<file path="src/rtl/mem_arbiter_if.sv">
// Processor-side request/response and RAM-side strobe bundle
// shared by the memory arbiter and its environment.
interface mem_arbiter_if;
  logic        halt;
  logic        iREN;
  logic [31:0] iaddr;
  logic        iwait;
  logic [31:0] iload;
  logic        dREN;
  logic        dWEN;
  logic [31:0] daddr;
  logic [31:0] dstore;
  logic        dwait;
  logic [31:0] dload;
  logic        ramREN;
  logic        ramWEN;
  logic [31:0] ramaddr;
  logic [31:0] ramstore;
  logic [31:0] ramload;
  logic        ram_rdy;

  modport slave (
    input  halt, iREN, iaddr,
    input  dREN, dWEN, daddr, dstore,
    input  ramload, ram_rdy,
    output iwait, iload, dwait, dload,
    output ramREN, ramWEN, ramaddr, ramstore
  );

  modport master (
    output halt, iREN, iaddr,
    output dREN, dWEN, daddr, dstore,
    output ramload, ram_rdy,
    input  iwait, iload, dwait, dload,
    input  ramREN, ramWEN, ramaddr, ramstore
  );
endinterface

</file>
<file path="src/rtl/mem_arbiter.sv">
// Single-port RAM arbiter: data-first priority with a bounded
// data streak so pending fetches are not starved.
module mem_arbiter #(
  parameter int unsigned MAX_DSTREAK = 4
) (
  input logic         CLK,
  input logic         RST,
  mem_arbiter_if.slave bus
);
  typedef enum logic [1:0] {
    IDLE,
    GNT_I,
    GNT_D,
    RESP
  } state_t;

  state_t      state;
  logic        owner_d;
  logic [3:0]  dstreak;
  logic [31:0] addr_q;
  logic [31:0] store_q;
  logic        ren_q;
  logic        wen_q;
  logic [31:0] iload_q;
  logic [31:0] dload_q;

  logic dreq;
  logic d_first;
  logic resp_i;
  logic resp_d;

  assign dreq    = bus.dREN | bus.dWEN;
  assign d_first = dstreak < 4'(MAX_DSTREAK)
                 || !bus.iREN || bus.halt;
  assign resp_i  = (state == RESP) && !owner_d;
  assign resp_d  = (state == RESP) && owner_d;

  assign bus.iwait    = bus.iREN & ~resp_i;
  assign bus.dwait    = dreq & ~resp_d;
  assign bus.iload    = iload_q;
  assign bus.dload    = dload_q;
  assign bus.ramREN   = ren_q;
  assign bus.ramWEN   = wen_q;
  assign bus.ramaddr  = addr_q;
  assign bus.ramstore = store_q;

  always_ff @(posedge CLK or posedge RST) begin
    if (RST) begin
      state   <= IDLE;
      owner_d <= 1'b0;
      dstreak <= '0;
      addr_q  <= '0;
      store_q <= '0;
      ren_q   <= 1'b0;
      wen_q   <= 1'b0;
      iload_q <= '0;
      dload_q <= '0;
    end else begin
      unique case (state)
        IDLE: begin
          if (dreq && d_first) begin
            state   <= GNT_D;
            owner_d <= 1'b1;
            addr_q  <= bus.daddr;
            store_q <= bus.dstore;
            // a simultaneous read+write request is served as a write
            ren_q   <= ~bus.dWEN;
            wen_q   <= bus.dWEN;
            if (!bus.iREN)
              dstreak <= '0;
            else if (dstreak != 4'hF)
              dstreak <= dstreak + 4'd1;
          end else if (bus.iREN && !bus.halt) begin
            state   <= GNT_I;
            owner_d <= 1'b0;
            addr_q  <= bus.iaddr;
            store_q <= '0;
            ren_q   <= 1'b1;
            wen_q   <= 1'b0;
            dstreak <= '0;
          end
        end
        GNT_I, GNT_D: begin
          if (bus.ram_rdy) begin
            state <= RESP;
            ren_q <= 1'b0;
            wen_q <= 1'b0;
            if (!owner_d)
              iload_q <= bus.ramload;
            else if (!wen_q)
              dload_q <= bus.ramload;
          end
        end
        RESP: state <= IDLE;
        default: state <= IDLE;
      endcase
    end
  end
endmodule

</file>
<file path="src/flat_wrapper.sv">
// flat-port wrapper written by rule: the top's interface ports become plain ports
module mem_arbiter_flat 
#(
  parameter int unsigned MAX_DSTREAK = 4
)
  (CLK, RST, bus_halt, bus_iREN, bus_iaddr, bus_dREN, bus_dWEN, bus_daddr, bus_dstore, bus_ramload, bus_ram_rdy, bus_iwait, bus_iload, bus_dwait, bus_dload, bus_ramREN, bus_ramWEN, bus_ramaddr, bus_ramstore);
  mem_arbiter_if bus_i ();
  input logic CLK;
  input logic RST;
  input wire logic [$bits(bus_i.halt)-1:0] bus_halt;
  input wire logic [$bits(bus_i.iREN)-1:0] bus_iREN;
  input wire logic [$bits(bus_i.iaddr)-1:0] bus_iaddr;
  input wire logic [$bits(bus_i.dREN)-1:0] bus_dREN;
  input wire logic [$bits(bus_i.dWEN)-1:0] bus_dWEN;
  input wire logic [$bits(bus_i.daddr)-1:0] bus_daddr;
  input wire logic [$bits(bus_i.dstore)-1:0] bus_dstore;
  input wire logic [$bits(bus_i.ramload)-1:0] bus_ramload;
  input wire logic [$bits(bus_i.ram_rdy)-1:0] bus_ram_rdy;
  output wire logic [$bits(bus_i.iwait)-1:0] bus_iwait;
  output wire logic [$bits(bus_i.iload)-1:0] bus_iload;
  output wire logic [$bits(bus_i.dwait)-1:0] bus_dwait;
  output wire logic [$bits(bus_i.dload)-1:0] bus_dload;
  output wire logic [$bits(bus_i.ramREN)-1:0] bus_ramREN;
  output wire logic [$bits(bus_i.ramWEN)-1:0] bus_ramWEN;
  output wire logic [$bits(bus_i.ramaddr)-1:0] bus_ramaddr;
  output wire logic [$bits(bus_i.ramstore)-1:0] bus_ramstore;
  assign bus_i.halt = bus_halt;
  assign bus_i.iREN = bus_iREN;
  assign bus_i.iaddr = bus_iaddr;
  assign bus_i.dREN = bus_dREN;
  assign bus_i.dWEN = bus_dWEN;
  assign bus_i.daddr = bus_daddr;
  assign bus_i.dstore = bus_dstore;
  assign bus_i.ramload = bus_ramload;
  assign bus_i.ram_rdy = bus_ram_rdy;
  assign bus_iwait = bus_i.iwait;
  assign bus_iload = bus_i.iload;
  assign bus_dwait = bus_i.dwait;
  assign bus_dload = bus_i.dload;
  assign bus_ramREN = bus_i.ramREN;
  assign bus_ramWEN = bus_i.ramWEN;
  assign bus_ramaddr = bus_i.ramaddr;
  assign bus_ramstore = bus_i.ramstore;
  mem_arbiter #(.MAX_DSTREAK(MAX_DSTREAK)) u_core (.CLK(CLK), .RST(RST), .bus(bus_i));
endmodule
</file>
<file path="config.mk">
export PLATFORM = ihp-sg13g2
export DESIGN_NAME = mem_arbiter_flat
export DESIGN_NICKNAME = d
export VERILOG_FILES = /design/src/rtl/mem_arbiter_if.sv /design/src/rtl/mem_arbiter.sv /design/src/flat_wrapper.sv
export SDC_FILE = /design/constraint.sdc
export NUM_CORES = 1
export LEC_CHECK = 0
export ABC_AREA = 1
export BUFFER_PORTS_ARGS = -buffer_cell sg13g2_buf_2
export CORE_MARGIN = 17
export CORE_UTILIZATION = 45
export DETAILED_ROUTE_END_ITERATION = 8
export PLACE_DENSITY = 0.75
export SLEW_MARGIN = 25
export SYNTH_ARGS = -nofsm -noshare
export SYNTH_HDL_FRONTEND = slang
export SYNTH_SLANG_ARGS = --single-unit
</file>
<file path="constraint.sdc">
create_clock -name CLK -period 3.7 [get_ports CLK]
set_clock_uncertainty 0.2 [all_clocks]
set_input_delay 0.185 -clock CLK [delete_from_list [all_inputs] [get_ports CLK]]
set_output_delay 0.185 -clock CLK [all_outputs]
set_load 0.1 [all_outputs]
</file>
==> impl_metrics.py, run 1 <==
metrics = {
    "drt": {
        "dr_wl_metal3_um": 12170,
        "route.metal4.wl_um": 1289,
        "routed.top_layer": "Metal5",
        "first_iter_violations": 384,
        "detailroute.via_count": 6253,
        "metal2_length_um": 16230,
        "antenna_left": 0,
        "routed_wl_um": 29690,
        "route.detailed.drc": 0,
        "detailedRoute.firstPassIterationCount": 4,
        "avgViaCountPerCell": 5.452,
        "routed_wire_length_per_instance_um": 25.89,
    },
    "logic_synthesis": {
        "yosys.cell_types.count": 19,
        "yosys_warnings": 1,
        "synthesis.nets": 787,
        "post_synth_main_area_contributors": "sg13g2_dfrbpq_1 (61%), sg13g2_nand2_1 (9.2%), sg13g2_o21ai_1 (8.1%), sg13g2_nor2_1 (4.2%), sg13g2_inv_1 (3.7%)",
        "post-synth-top-area-cell": "sg13g2_dfrbpq_1",
        "ys_dominant_reg_cell": "sg13g2_dfrbpq_1",
        "synthesis.area_um2": 11090,
        "synth_seq_cells": 137,
        "post_synth_inst_count": 652,
        "synth-seq-area-share_pct": 60.51,
        "synthesis.area_per_instance_um2": 17.01,
        "synth_top_area_share_pct": 60.51,
    },
    "cts": {
        "cts_max_level": 5,
        "post_cts_resized": 0,
        "numCtsBuffers": 49,
        "cts_max_path_buffers": 3,
        "post_cts_hold_buffer_count": 134,
        "clk_pin_slew_worst_paths_ns": 0.02,
        "clock_latency_ns": 0.37,
        "cts_tree": "done",
        "cts.sinks": 137,
        "postCtsSetupBuffers": 0,
        "clk_root_buffer_cell": "sg13g2_buf_8",
    },
    "power_and_ir_drop": {
        "share_seq_of_total_power_pct": 35.8,
        "report.power.total_mw": 8.866,
        "clock_power_share_pct": 20.5,
        "netSwitchingFraction_pct": 41.71,
        "irDropWorstVdd_mv": 14.47,
        "leakage_power_figure_nw": 629.2,
        "power_switching_mw": 3.698,
        "pwr-share-comb_pct": 43.6,
        "power.density_nw_per_um2": 517.1,
        "intPower_mw": 5.168,
    },
    "sta": {
        "tmin_final_ns": 2.274,
        "max_freq_mhz": 439.8,
        "finalCritPeriodShare_pct": 61.45,
        "finalHoldViolations": 0,
        "fanout_violations": 1,
        "finalSetupViolCount": 0,
        "report.final.slew_viol_count": 0,
        "tns_ns": 0,
        "rsz0062_at_grt": "false",
        "timing_worst_slew_pin_value_ns": 0.2461,
        "maxSlewHeadroom_pct": 90.18,
    },
    "grt": {
        "globalRouteTotalUtil_pct": 10.59,
        "global_route.overflow_total": 0,
        "first_global_vias": 6233,
        "wire_length_of_the_first_global_routing_pass_um": 44150,
        "antenna_found_initial": 0,
        "grt_max_degree": 17,
    },
    "critical_path": {
        "worstPathMaxFanout": 8,
        "setup.worst_path.end_class": "flip-flop",
        "start_kind": "input port",
        "worst_ep_required_time_ns": 3.74,
        "crit_type": "input port to flip-flop",
        "cp_data_arrival_time_ns": 2.31,
    },
    "die": {
        "ioPinCount": 267,
        "tapcell.inserted": 0,
        "floorplan.initialDensity_pct": 45.74,
        "core_region_area_um2": 24250,
        "dieWidth_um": 191.0,
        "placementRows": 41,
        "area_of_the_die_um2": 36480,
        "fp.dieH_um": 191.0,
    },
    "run_status": {
        "failed_checks": "max-fanout violations",
        "outcome": "complete, but fails checks",
    },
    "run": {
        "drv_cap": 0,
    },
    "placement": {
        "post-dp-hpwl_um": 19930,
        "place.gp.congestion": 0.5727,
        "numPortBuffers": 266,
    },
    "cells_and_area": {
        "layout-drive-gt1-share_pct": 28.86,
        "areaGrowthSynthToFinish_pct": 54.59,
        "antenna_cells": 0,
        "final_net_count": 1275,
    },
    "hold_path": {
        "hold_crit_class": "input port to flip-flop",
    },
}
[layout make-up]
class / instances / area (um^2)
inverters: 77 / 424.6
repair buffers: 473 / 5131
flip-flops and latches: 137 / 6711
multi-input cells: 402 / 3326
fillers: 992 / 7105
clock inverters: 9 / 48.99
clock buffers: 49 / 1504
[synth_stat cells, types with 2 or more instances]
cell type	count
sg13g2_nor2_2	12
sg13g2_nor2_1	64
sg13g2_buf_2	7
sg13g2_nor2b_1	35
sg13g2_buf_8	16
sg13g2_dfrbpq_1	137
sg13g2_nand4_1	2
sg13g2_a21oi_1	37
sg13g2_xor2_1	2
sg13g2_inv_1	76
sg13g2_nand2_2	2
sg13g2_nand2_1	141
sg13g2_nand3_1	5
sg13g2_o21ai_1	99
sg13g2_buf_4	13
[logic make-up after synthesis]
logic type	synth area share (%)
XOR/XNOR	0.3926
buffers and inverters	9.504
flip-flops	60.51
AND/OR/NAND/NOR	18.34
AO/OA/AOI/OAI	11.25
[power groups by stage]
stage | registers (mW) | logic (mW) | clock network (mW)
final | 3.18 | 3.87 | 1.82
after global routing | 3.22 | 4.03 | 1.91
after CTS | 3.17 | 3.84 | 1.84
after detailed placement | 3.18 | 3.52 | 0
after global placement | 3.17 | 3.48 | 0
after floorplan | 5.29 | 0.720 | 0
[layer usage]
layer	GRT usage (%)	up-vias
Metal4	0.2445	2
Metal1	-	3138
Metal2	27.86	2929
Metal3	15.67	184
Metal5	0	-
[through the flow]
stage	std cells	util [%]	cell area, um^2	setup WS (ns)	hold slack (ns)
final	1147	70.70	17150	1.426	0.03449
after CTS	1147	70.70	17150	1.497	0.008615
after global routing	1147	70.70	17150	1.305	0.06464
after floorplan	652	-	11090	0.7680	0.08570
after detailed placement	955	55.27	13400	1.829	0.08122
after global placement	955	55.27	13400	1.899	0.07784
[critical path: stages]
cell	delay, ns
sg13g2_dlygate4sd3_1	0.36
sg13g2_buf_2	0.09
sg13g2_nand2_1	0.08
sg13g2_nor2_2	0.06
sg13g2_nor2_2	0.14
sg13g2_buf_1	0.15
sg13g2_buf_1	0.14
sg13g2_buf_1	0.16
sg13g2_buf_1	0.17
sg13g2_buf_1	0.18
sg13g2_nor2b_1	0.06
sg13g2_nor2_1	0.06
sg13g2_a21oi_1	0.07
sg13g2_dlygate4sd3_1	0.39
[flip-flops by register name (all words and copies together) (netlist names)]
name and cells:
u_core.bus.dload 32, u_core.bus.iload 32, u_core.bus.ramaddr 32, u_core.bus.ramstore 32, u_core.dstreak 4, u_core.state 2
u_core.bus.ramREN 1, u_core.bus.ramWEN 1, u_core.owner_d 1
[layout by cell type, fill, tap and decap left out]
| cell | n |
|---|---|
| sg13g2_xor2_1 | 2 |
| sg13g2_a21oi_1 | 37 |
| sg13g2_xnor2_1 | 1 |
| sg13g2_nor2_2 | 12 |
| sg13g2_inv_4 | 1 |
| sg13g2_dfrbpq_1 | 137 |
| sg13g2_dlygate4sd3_1 | 134 |
| sg13g2_o21ai_1 | 99 |
| sg13g2_inv_1 | 85 |
| sg13g2_nor2b_1 | 35 |
| sg13g2_nand3_1 | 5 |
| sg13g2_buf_8 | 33 |
| sg13g2_buf_1 | 73 |
| sg13g2_nand4_1 | 2 |
| sg13g2_a21oi_2 | 1 |
| sg13g2_nor2_1 | 64 |
| sg13g2_buf_2 | 266 |
| sg13g2_buf_16 | 16 |
| sg13g2_nand2_2 | 2 |
| sg13g2_nor3_1 | 1 |
| sg13g2_nand2_1 | 141 |
[final timing paths]
kind                                    startpoint                      end  slack, ns  cells after the start
min reg2reg                u_core.bus.ramstore[24]  u_core.bus.ramstore[24]       0.09                      2
min in group asynchronous                      RST     u_core.bus.dload[22]       0.30                      3
max reg2reg                      u_core.dstreak[2]   u_core.bus.ramaddr[17]       1.48                     12
max in group asynchronous                      RST      u_core.bus.iload[4]       1.99                      7
max                                       bus_iREN   u_core.bus.ramaddr[17]       1.43                     14
min                                       bus_dREN        u_core.dstreak[1]       0.03                      5
Note: power is estimated with default switching activity, not from simulation.
==> run 2: changes to the inputs <==
--- a/config.mk
+++ b/config.mk
@@ -10,7 +10,7 @@
 export CORE_MARGIN = 17
 export CORE_UTILIZATION = 45
 export DETAILED_ROUTE_END_ITERATION = 8
-export PLACE_DENSITY = 0.75
+export PLACE_DENSITY = 0.78
 export SLEW_MARGIN = 25
 export SYNTH_ARGS = -nofsm -noshare
 export SYNTH_HDL_FRONTEND = slang
==> constraint.sdc (replaced) <==
create_clock -name CLK -period 1.9 [get_ports CLK]
set_clock_uncertainty 0.2 [all_clocks]
set_input_delay 0.095 -clock CLK [delete_from_list [all_inputs] [get_ports CLK]]
set_output_delay 0.095 -clock CLK [all_outputs]
set_load 0.1 [all_outputs]
==> impl_metrics.py, run 2 (same netlist as run 1, synthesis figures left out) <==
metrics = {
    "die": {
        "floorplan.initialDensity_pct": 45.74,
        "placementRows": 41,
        "tapcell.inserted": 0,
        "area_of_the_die_um2": 36480,
        "ioPinCount": 267,
        "core_region_area_um2": 24250,
        "fp.dieH_um": 191.0,
        "dieWidth_um": 191.0,
    },
    "cells_and_area": {
        "layoutNonFillerInstCount": 1164,
        "antenna_cells": 0,
        "most-common-layout-cells": "sg13g2_buf_2 (271), sg13g2_nand2_1 (141), sg13g2_dfrbpq_1 (137)",
        "layout_commonest_cell": "sg13g2_buf_2",
        "areaGrowthSynthToFinish_pct": 56.03,
        "finalInstanceArea_um2": 17310,
        "layout.core_utilization_pct": 71.36,
        "final_net_count": 1292,
        "layout-drive-gt1-share_pct": 29.04,
    },
    "cts": {
        "cts.sinks": 137,
        "cts_max_path_buffers": 3,
        "cts_max_level": 5,
        "clock_latency_ns": 0.36,
        "numCtsBuffers": 49,
        "postCtsSetupBuffers": 0,
        "clk_pin_slew_worst_paths_ns": 0.02,
        "clk_root_buffer_cell": "sg13g2_buf_8",
        "cts_tree": "done",
    },
    "drt": {
        "routed_wl_um": 30130,
        "avgViaCountPerCell": 5.432,
        "first_iter_violations": 444,
        "detailedRoute.firstPassIterationCount": 4,
        "routed_wire_length_per_instance_um": 25.88,
        "detailroute.via_count": 6323,
        "route.detailed.drc": 0,
        "antenna_left": 0,
    },
    "power_and_ir_drop": {
        "power.density_nw_per_um2": 1002,
        "leakage_power_figure_nw": 617.2,
        "irDropWorstVdd_mv": 21.04,
        "report.power.total_mw": 17.34,
    },
    "grt": {
        "grt_max_degree": 17,
        "antenna_found_initial": 0,
        "global_route.overflow_total": 0,
        "globalRouteTotalUtil_pct": 10.92,
        "first_global_vias": 6366,
        "wire_length_of_the_first_global_routing_pass_um": 45130,
    },
    "critical_path": {
        "start_kind": "flip-flop",
        "setup.worst_path.end_class": "flip-flop",
        "worstPathMaxFanout": 8,
        "cp_data_arrival_time_ns": 1.82,
        "crit_type": "flip-flop to flip-flop",
        "worst_ep_required_time_ns": 1.94,
    },
    "sta": {
        "finalCritPeriodShare_pct": 93.38,
        "timing_worst_slew_pin_value_ns": 0.2415,
        "fin_hold_ws_ns": 0.01481,
        "report.final.slew_viol_count": 0,
        "rsz0062_at_grt": "false",
        "fanout_violations": 1,
        "finalHoldViolations": 0,
        "tns_ns": 0,
        "maxSlewHeadroom_pct": 90.37,
        "tmin_final_ns": 1.774,
        "finalSetupViolCount": 0,
        "timing.final.ws_setup_ns": 0.1257,
        "max_freq_mhz": 563.6,
    },
    "placement": {
        "place_ws_ns": 0.4653,
        "place.gp.congestion": 0.5509,
        "place_inst": 970,
        "post-dp-hpwl_um": 20090,
        "place_area_um2": 13530,
        "numPortBuffers": 266,
    },
    "run_status": {
        "outcome": "complete, but fails checks",
        "failed_checks": "max-fanout violations",
    },
    "hold_path": {
        "hold_crit_class": "input port to flip-flop",
    },
    "run": {
        "drv_cap": 0,
    },
}
run 2: changes by cell type in the layout (fill, tap and decap cells not counted), sizes merged:
| cell | previous run | this run |
|---|---|---|
| buf | 388 | 403 |
| dlygate4sd3 | 134 | 136 |
run 2: worst max-delay path, stage by stage, from the launching register on:
cell and delay [ns]:
sg13g2_dfrbpq_1 0.20, sg13g2_nor2_2 0.08, sg13g2_nor2_2 0.06, sg13g2_nor2_2 0.13, sg13g2_buf_1 0.19, sg13g2_buf_1 0.18
sg13g2_nor2b_1 0.06, sg13g2_nor2_1 0.06, sg13g2_a21oi_1 0.08, sg13g2_dlygate4sd3_1 0.40
run 2: worst paths after layout:
path                                     start                 endpoint  slack, ns  cells past startpoint
max                          u_core.dstreak[2]   u_core.bus.ramaddr[19]       0.13                      9
min                                   bus_dREN          u_core.state[1]       0.01                      5
max reg2reg                  u_core.dstreak[2]   u_core.bus.ramaddr[19]       0.13                      9
min reg2reg                u_core.bus.dload[4]      u_core.bus.dload[4]       0.08                      2
max in group asynchronous                  RST   u_core.bus.ramaddr[25]       0.71                      5
min in group asynchronous                  RST  u_core.bus.ramstore[27]       0.33                      4
run 2: per-layer routing:
layer / vias up / GRT usage [%] / wire length, um
Metal1: 3185 / - / -
Metal5: - / 0 / 37
Metal2: 2910 / 29.57 / 16850
Metal4: 6 / 0.3545 / 1357
Metal3: 222 / 15.42 / 11880
run 2: timing repair:
item,4_1_cts,5_1_grt
setup endpoints to repair,0,6
endpoints found under the hold margin,154,0
hold buffers,136,0
resized for setup,0,2
run 2: layout make-up:
type	instances	area, um^2
clock buffer	49	1504
clock inverter	9	48.99
fill	1003	6946
inverter	77	426.4
multi-input combinational	402	3326
sequential	137	6711
timing repair buffer	490	5289
run 2: power by group:
part,switching (mW),internal (mW)
registers,0.463,5.71
logic,5.72,1.88
clock network,1.06,2.51
==> run 3: changes to the inputs <==
--- a/config.mk
+++ b/config.mk
@@ -8,9 +8,8 @@
 export ABC_AREA = 1
 export BUFFER_PORTS_ARGS = -buffer_cell sg13g2_buf_2
 export CORE_MARGIN = 17
-export CORE_UTILIZATION = 45
+export CORE_UTILIZATION = 25
 export DETAILED_ROUTE_END_ITERATION = 8
-export PLACE_DENSITY = 0.78
 export SLEW_MARGIN = 25
 export SYNTH_ARGS = -nofsm -noshare
 export SYNTH_HDL_FRONTEND = slang
==> impl_metrics.py, run 3 (same netlist as run 1, synthesis figures left out) <==
metrics = {
    "run_status": {
        "outcome": "complete, but fails checks",
        "failed_checks": "max-fanout violations",
    },
    "cells_and_area": {
        "layoutNonFillerInstCount": 1172,
        "multi_input_comb_area_um2": 3326,
        "fill_cells": 2641,
        "areaGrowthSynthToFinish_pct": 56.98,
        "finalInstanceArea_um2": 17410,
        "layout-drive-gt1-share_pct": 29.35,
        "ff_latch_area_um2": 6711,
        "final_net_count": 1300,
        "most-common-layout-cells": "sg13g2_buf_2 (277), sg13g2_nand2_1 (141), sg13g2_dlygate4sd3_1 (140)",
        "layout_commonest_cell": "sg13g2_buf_2",
        "antenna_cells": 0,
    },
    "drt": {
        "route.detailed.drc": 0,
        "detailroute.via_count": 6084,
        "routed_wire_length_per_instance_um": 25.59,
        "antenna_left": 0,
        "first_iter_violations": 303,
        "avgViaCountPerCell": 5.191,
        "dr_wl_metal3_um": 13350,
        "routed_wl_um": 29990,
        "routed.top_layer": "Metal4",
        "route.metal4.wl_um": 607,
        "detailedRoute.firstPassIterationCount": 4,
        "metal2_length_um": 16030,
    },
    "critical_path": {
        "critical_path.top_delay_family": "buffers and inverters",
        "worst_ep_required_time_ns": 1.95,
        "slowest_stage": "sg13g2_dlygate4sd3_1",
        "critical_path.reg2reg.startpoint": "u_core.state[0]",
        "timing.critical_path.cells": "dlygate4sd3_1 > buf_2 > inv_1 > nand2_1 > a21oi_2 > buf_2 > o21ai_1 > dlygate4sd3_1 > nand2_1 > dlygate4sd3_1",
        "critPathLaunch": "bus_halt",
        "start_kind": "input port",
        "critical_path.max_stage_delay_ns": 0.41,
        "cp_data_arrival_time_ns": 1.88,
        "setup.worst_path.end_class": "flip-flop",
        "worstPathMaxFanout": 6,
        "timing.critical_path.buf_inv": 6,
        "crit_type": "input port to flip-flop",
        "crit_top_cell": "sg13g2_dlygate4sd3_1",
    },
    "placement": {
        "post-dp-hpwl_um": 21840,
        "place.gp.congestion": 0.5623,
        "numPortBuffers": 266,
        "place_inst": 971,
        "place_area_um2": 13540,
    },
    "die": {
        "core_region_area_um2": 43710,
        "placementRows": 55,
        "tapcell.inserted": 0,
        "ioPinCount": 267,
        "fp.dieH_um": 244.6,
        "floorplan.initialDensity_pct": 25.38,
        "dieWidth_um": 244.6,
        "area_of_the_die_um2": 59840,
    },
    "sta": {
        "tmin_final_ns": 1.834,
        "tns_ns": 0,
        "finalSetupViolCount": 0,
        "finalCritPeriodShare_pct": 96.54,
        "fanout_violations": 1,
        "report.final.slew_viol_count": 0,
        "maxSlewHeadroom_pct": 90.16,
        "max_freq_mhz": 545.2,
        "timing_worst_slew_pin_value_ns": 0.2466,
        "finalHoldViolations": 0,
    },
    "cts": {
        "clock_latency_ns": 0.36,
        "cts_tree": "done",
        "cts_max_level": 5,
        "clk_root_buffer_cell": "sg13g2_buf_8",
        "cts_max_path_buffers": 3,
        "numCtsBuffers": 49,
        "clk_pin_slew_worst_paths_ns": 0.03,
        "cts.sinks": 137,
    },
    "hold_path": {
        "min-delay-start": "bus_dstore[28]",
        "hold_crit_class": "input port to flip-flop",
    },
    "grt": {
        "wire_length_of_the_first_global_routing_pass_um": 44410,
        "first_global_vias": 6364,
        "globalRouteTotalUtil_pct": 6.442,
        "antenna_found_initial": 0,
        "global_route.overflow_total": 0,
        "grt_max_degree": 17,
    },
    "power_and_ir_drop": {
        "power.density_nw_per_um2": 996.9,
        "leakage_power_figure_nw": 1804,
        "irDropWorstVdd_mv": 13.62,
    },
    "run": {
        "drv_cap": 0,
    },
}
[run 3: cell count changes in the layout (fill, tap and decap cells not counted)]
cell and change:
sg13g2_buf_1 -2, sg13g2_buf_2 +6, sg13g2_dlygate4sd3_1 +4
[run 3: power by group]
part           switching (mW)  internal [mW]  total, mW
Combinational            5.71           1.90       7.61
Sequential              0.462           5.71       6.17
Clock                    1.07           2.51       3.58
Total                    7.24           10.1       17.4
[run 3: final cells by class]
| type | instances | share of cell area (%) |
|---|---|---|
| Clock buffer | 49 | 8.639 |
| Clock inverter | 9 | 0.2814 |
| Inverter | 77 | 2.449 |
| Multi-Input combinational cell | 402 | 19.10 |
| Sequential cell | 137 | 38.55 |
| Timing Repair Buffer | 498 | 30.98 |
[run 3: what timing repair did]
item	in CTS	in global routing
hold endpoints to repair	151	0
setup endpoints to repair	0	13
setup buffers	0	3
resized for setup	0	5
hold buffers	140	0
[run 3: per-layer routing]
| metal | GRT usage [%] | up-vias |
|---|---|---|
| Metal3 | 10.26 | 92 |
| Metal4 | 0.08036 | 0 |
| Metal5 | 0 | - |
| Metal2 | 16.01 | 2801 |
| Metal1 | - | 3191 |
[run 3: path summary, 6_finish.rpt]
check | to | slack [ns] | cells past startpoint
min | u_core.bus.ramstore[28] | 0.08 | 4
min reg2reg | u_core.bus.ramstore[3] | 0.09 | 2
max | u_core.bus.ramREN | 0.07 | 10
max in group asynchronous | u_core.bus.dload[24] | 0.68 | 6
max reg2reg | u_core.bus.ramREN | 0.08 | 8
min in group asynchronous | u_core.bus.ramaddr[3] | 0.31 | 4
[run 3: stage by stage]
step                utilization [%]  hold slack (ns)  setup slack [ns]  power (mW)
floorplan                         -         0.005018            0.2013       11.68
finish                        39.83          0.08260           0.06582       17.36
global route                  39.83          0.06414         -0.007248       18.02
global placement              30.98          0.06964            0.4570       13.07
detailed placement            30.98          0.07328            0.4053       13.13
CTS                           39.76          0.04433           0.06912       17.38
[run 3: worst register-to-register path, stage delays in order (launching register included)]
cell and delay [ns]:
sg13g2_dfrbpq_1 0.19, sg13g2_nor2_2 0.07, sg13g2_inv_1 0.06, sg13g2_a21oi_2 0.16, sg13g2_buf_2 0.14, sg13g2_o21ai_1 0.07, sg13g2_dlygate4sd3_1 0.41, sg13g2_nand2_1 0.04
sg13g2_dlygate4sd3_1 0.36
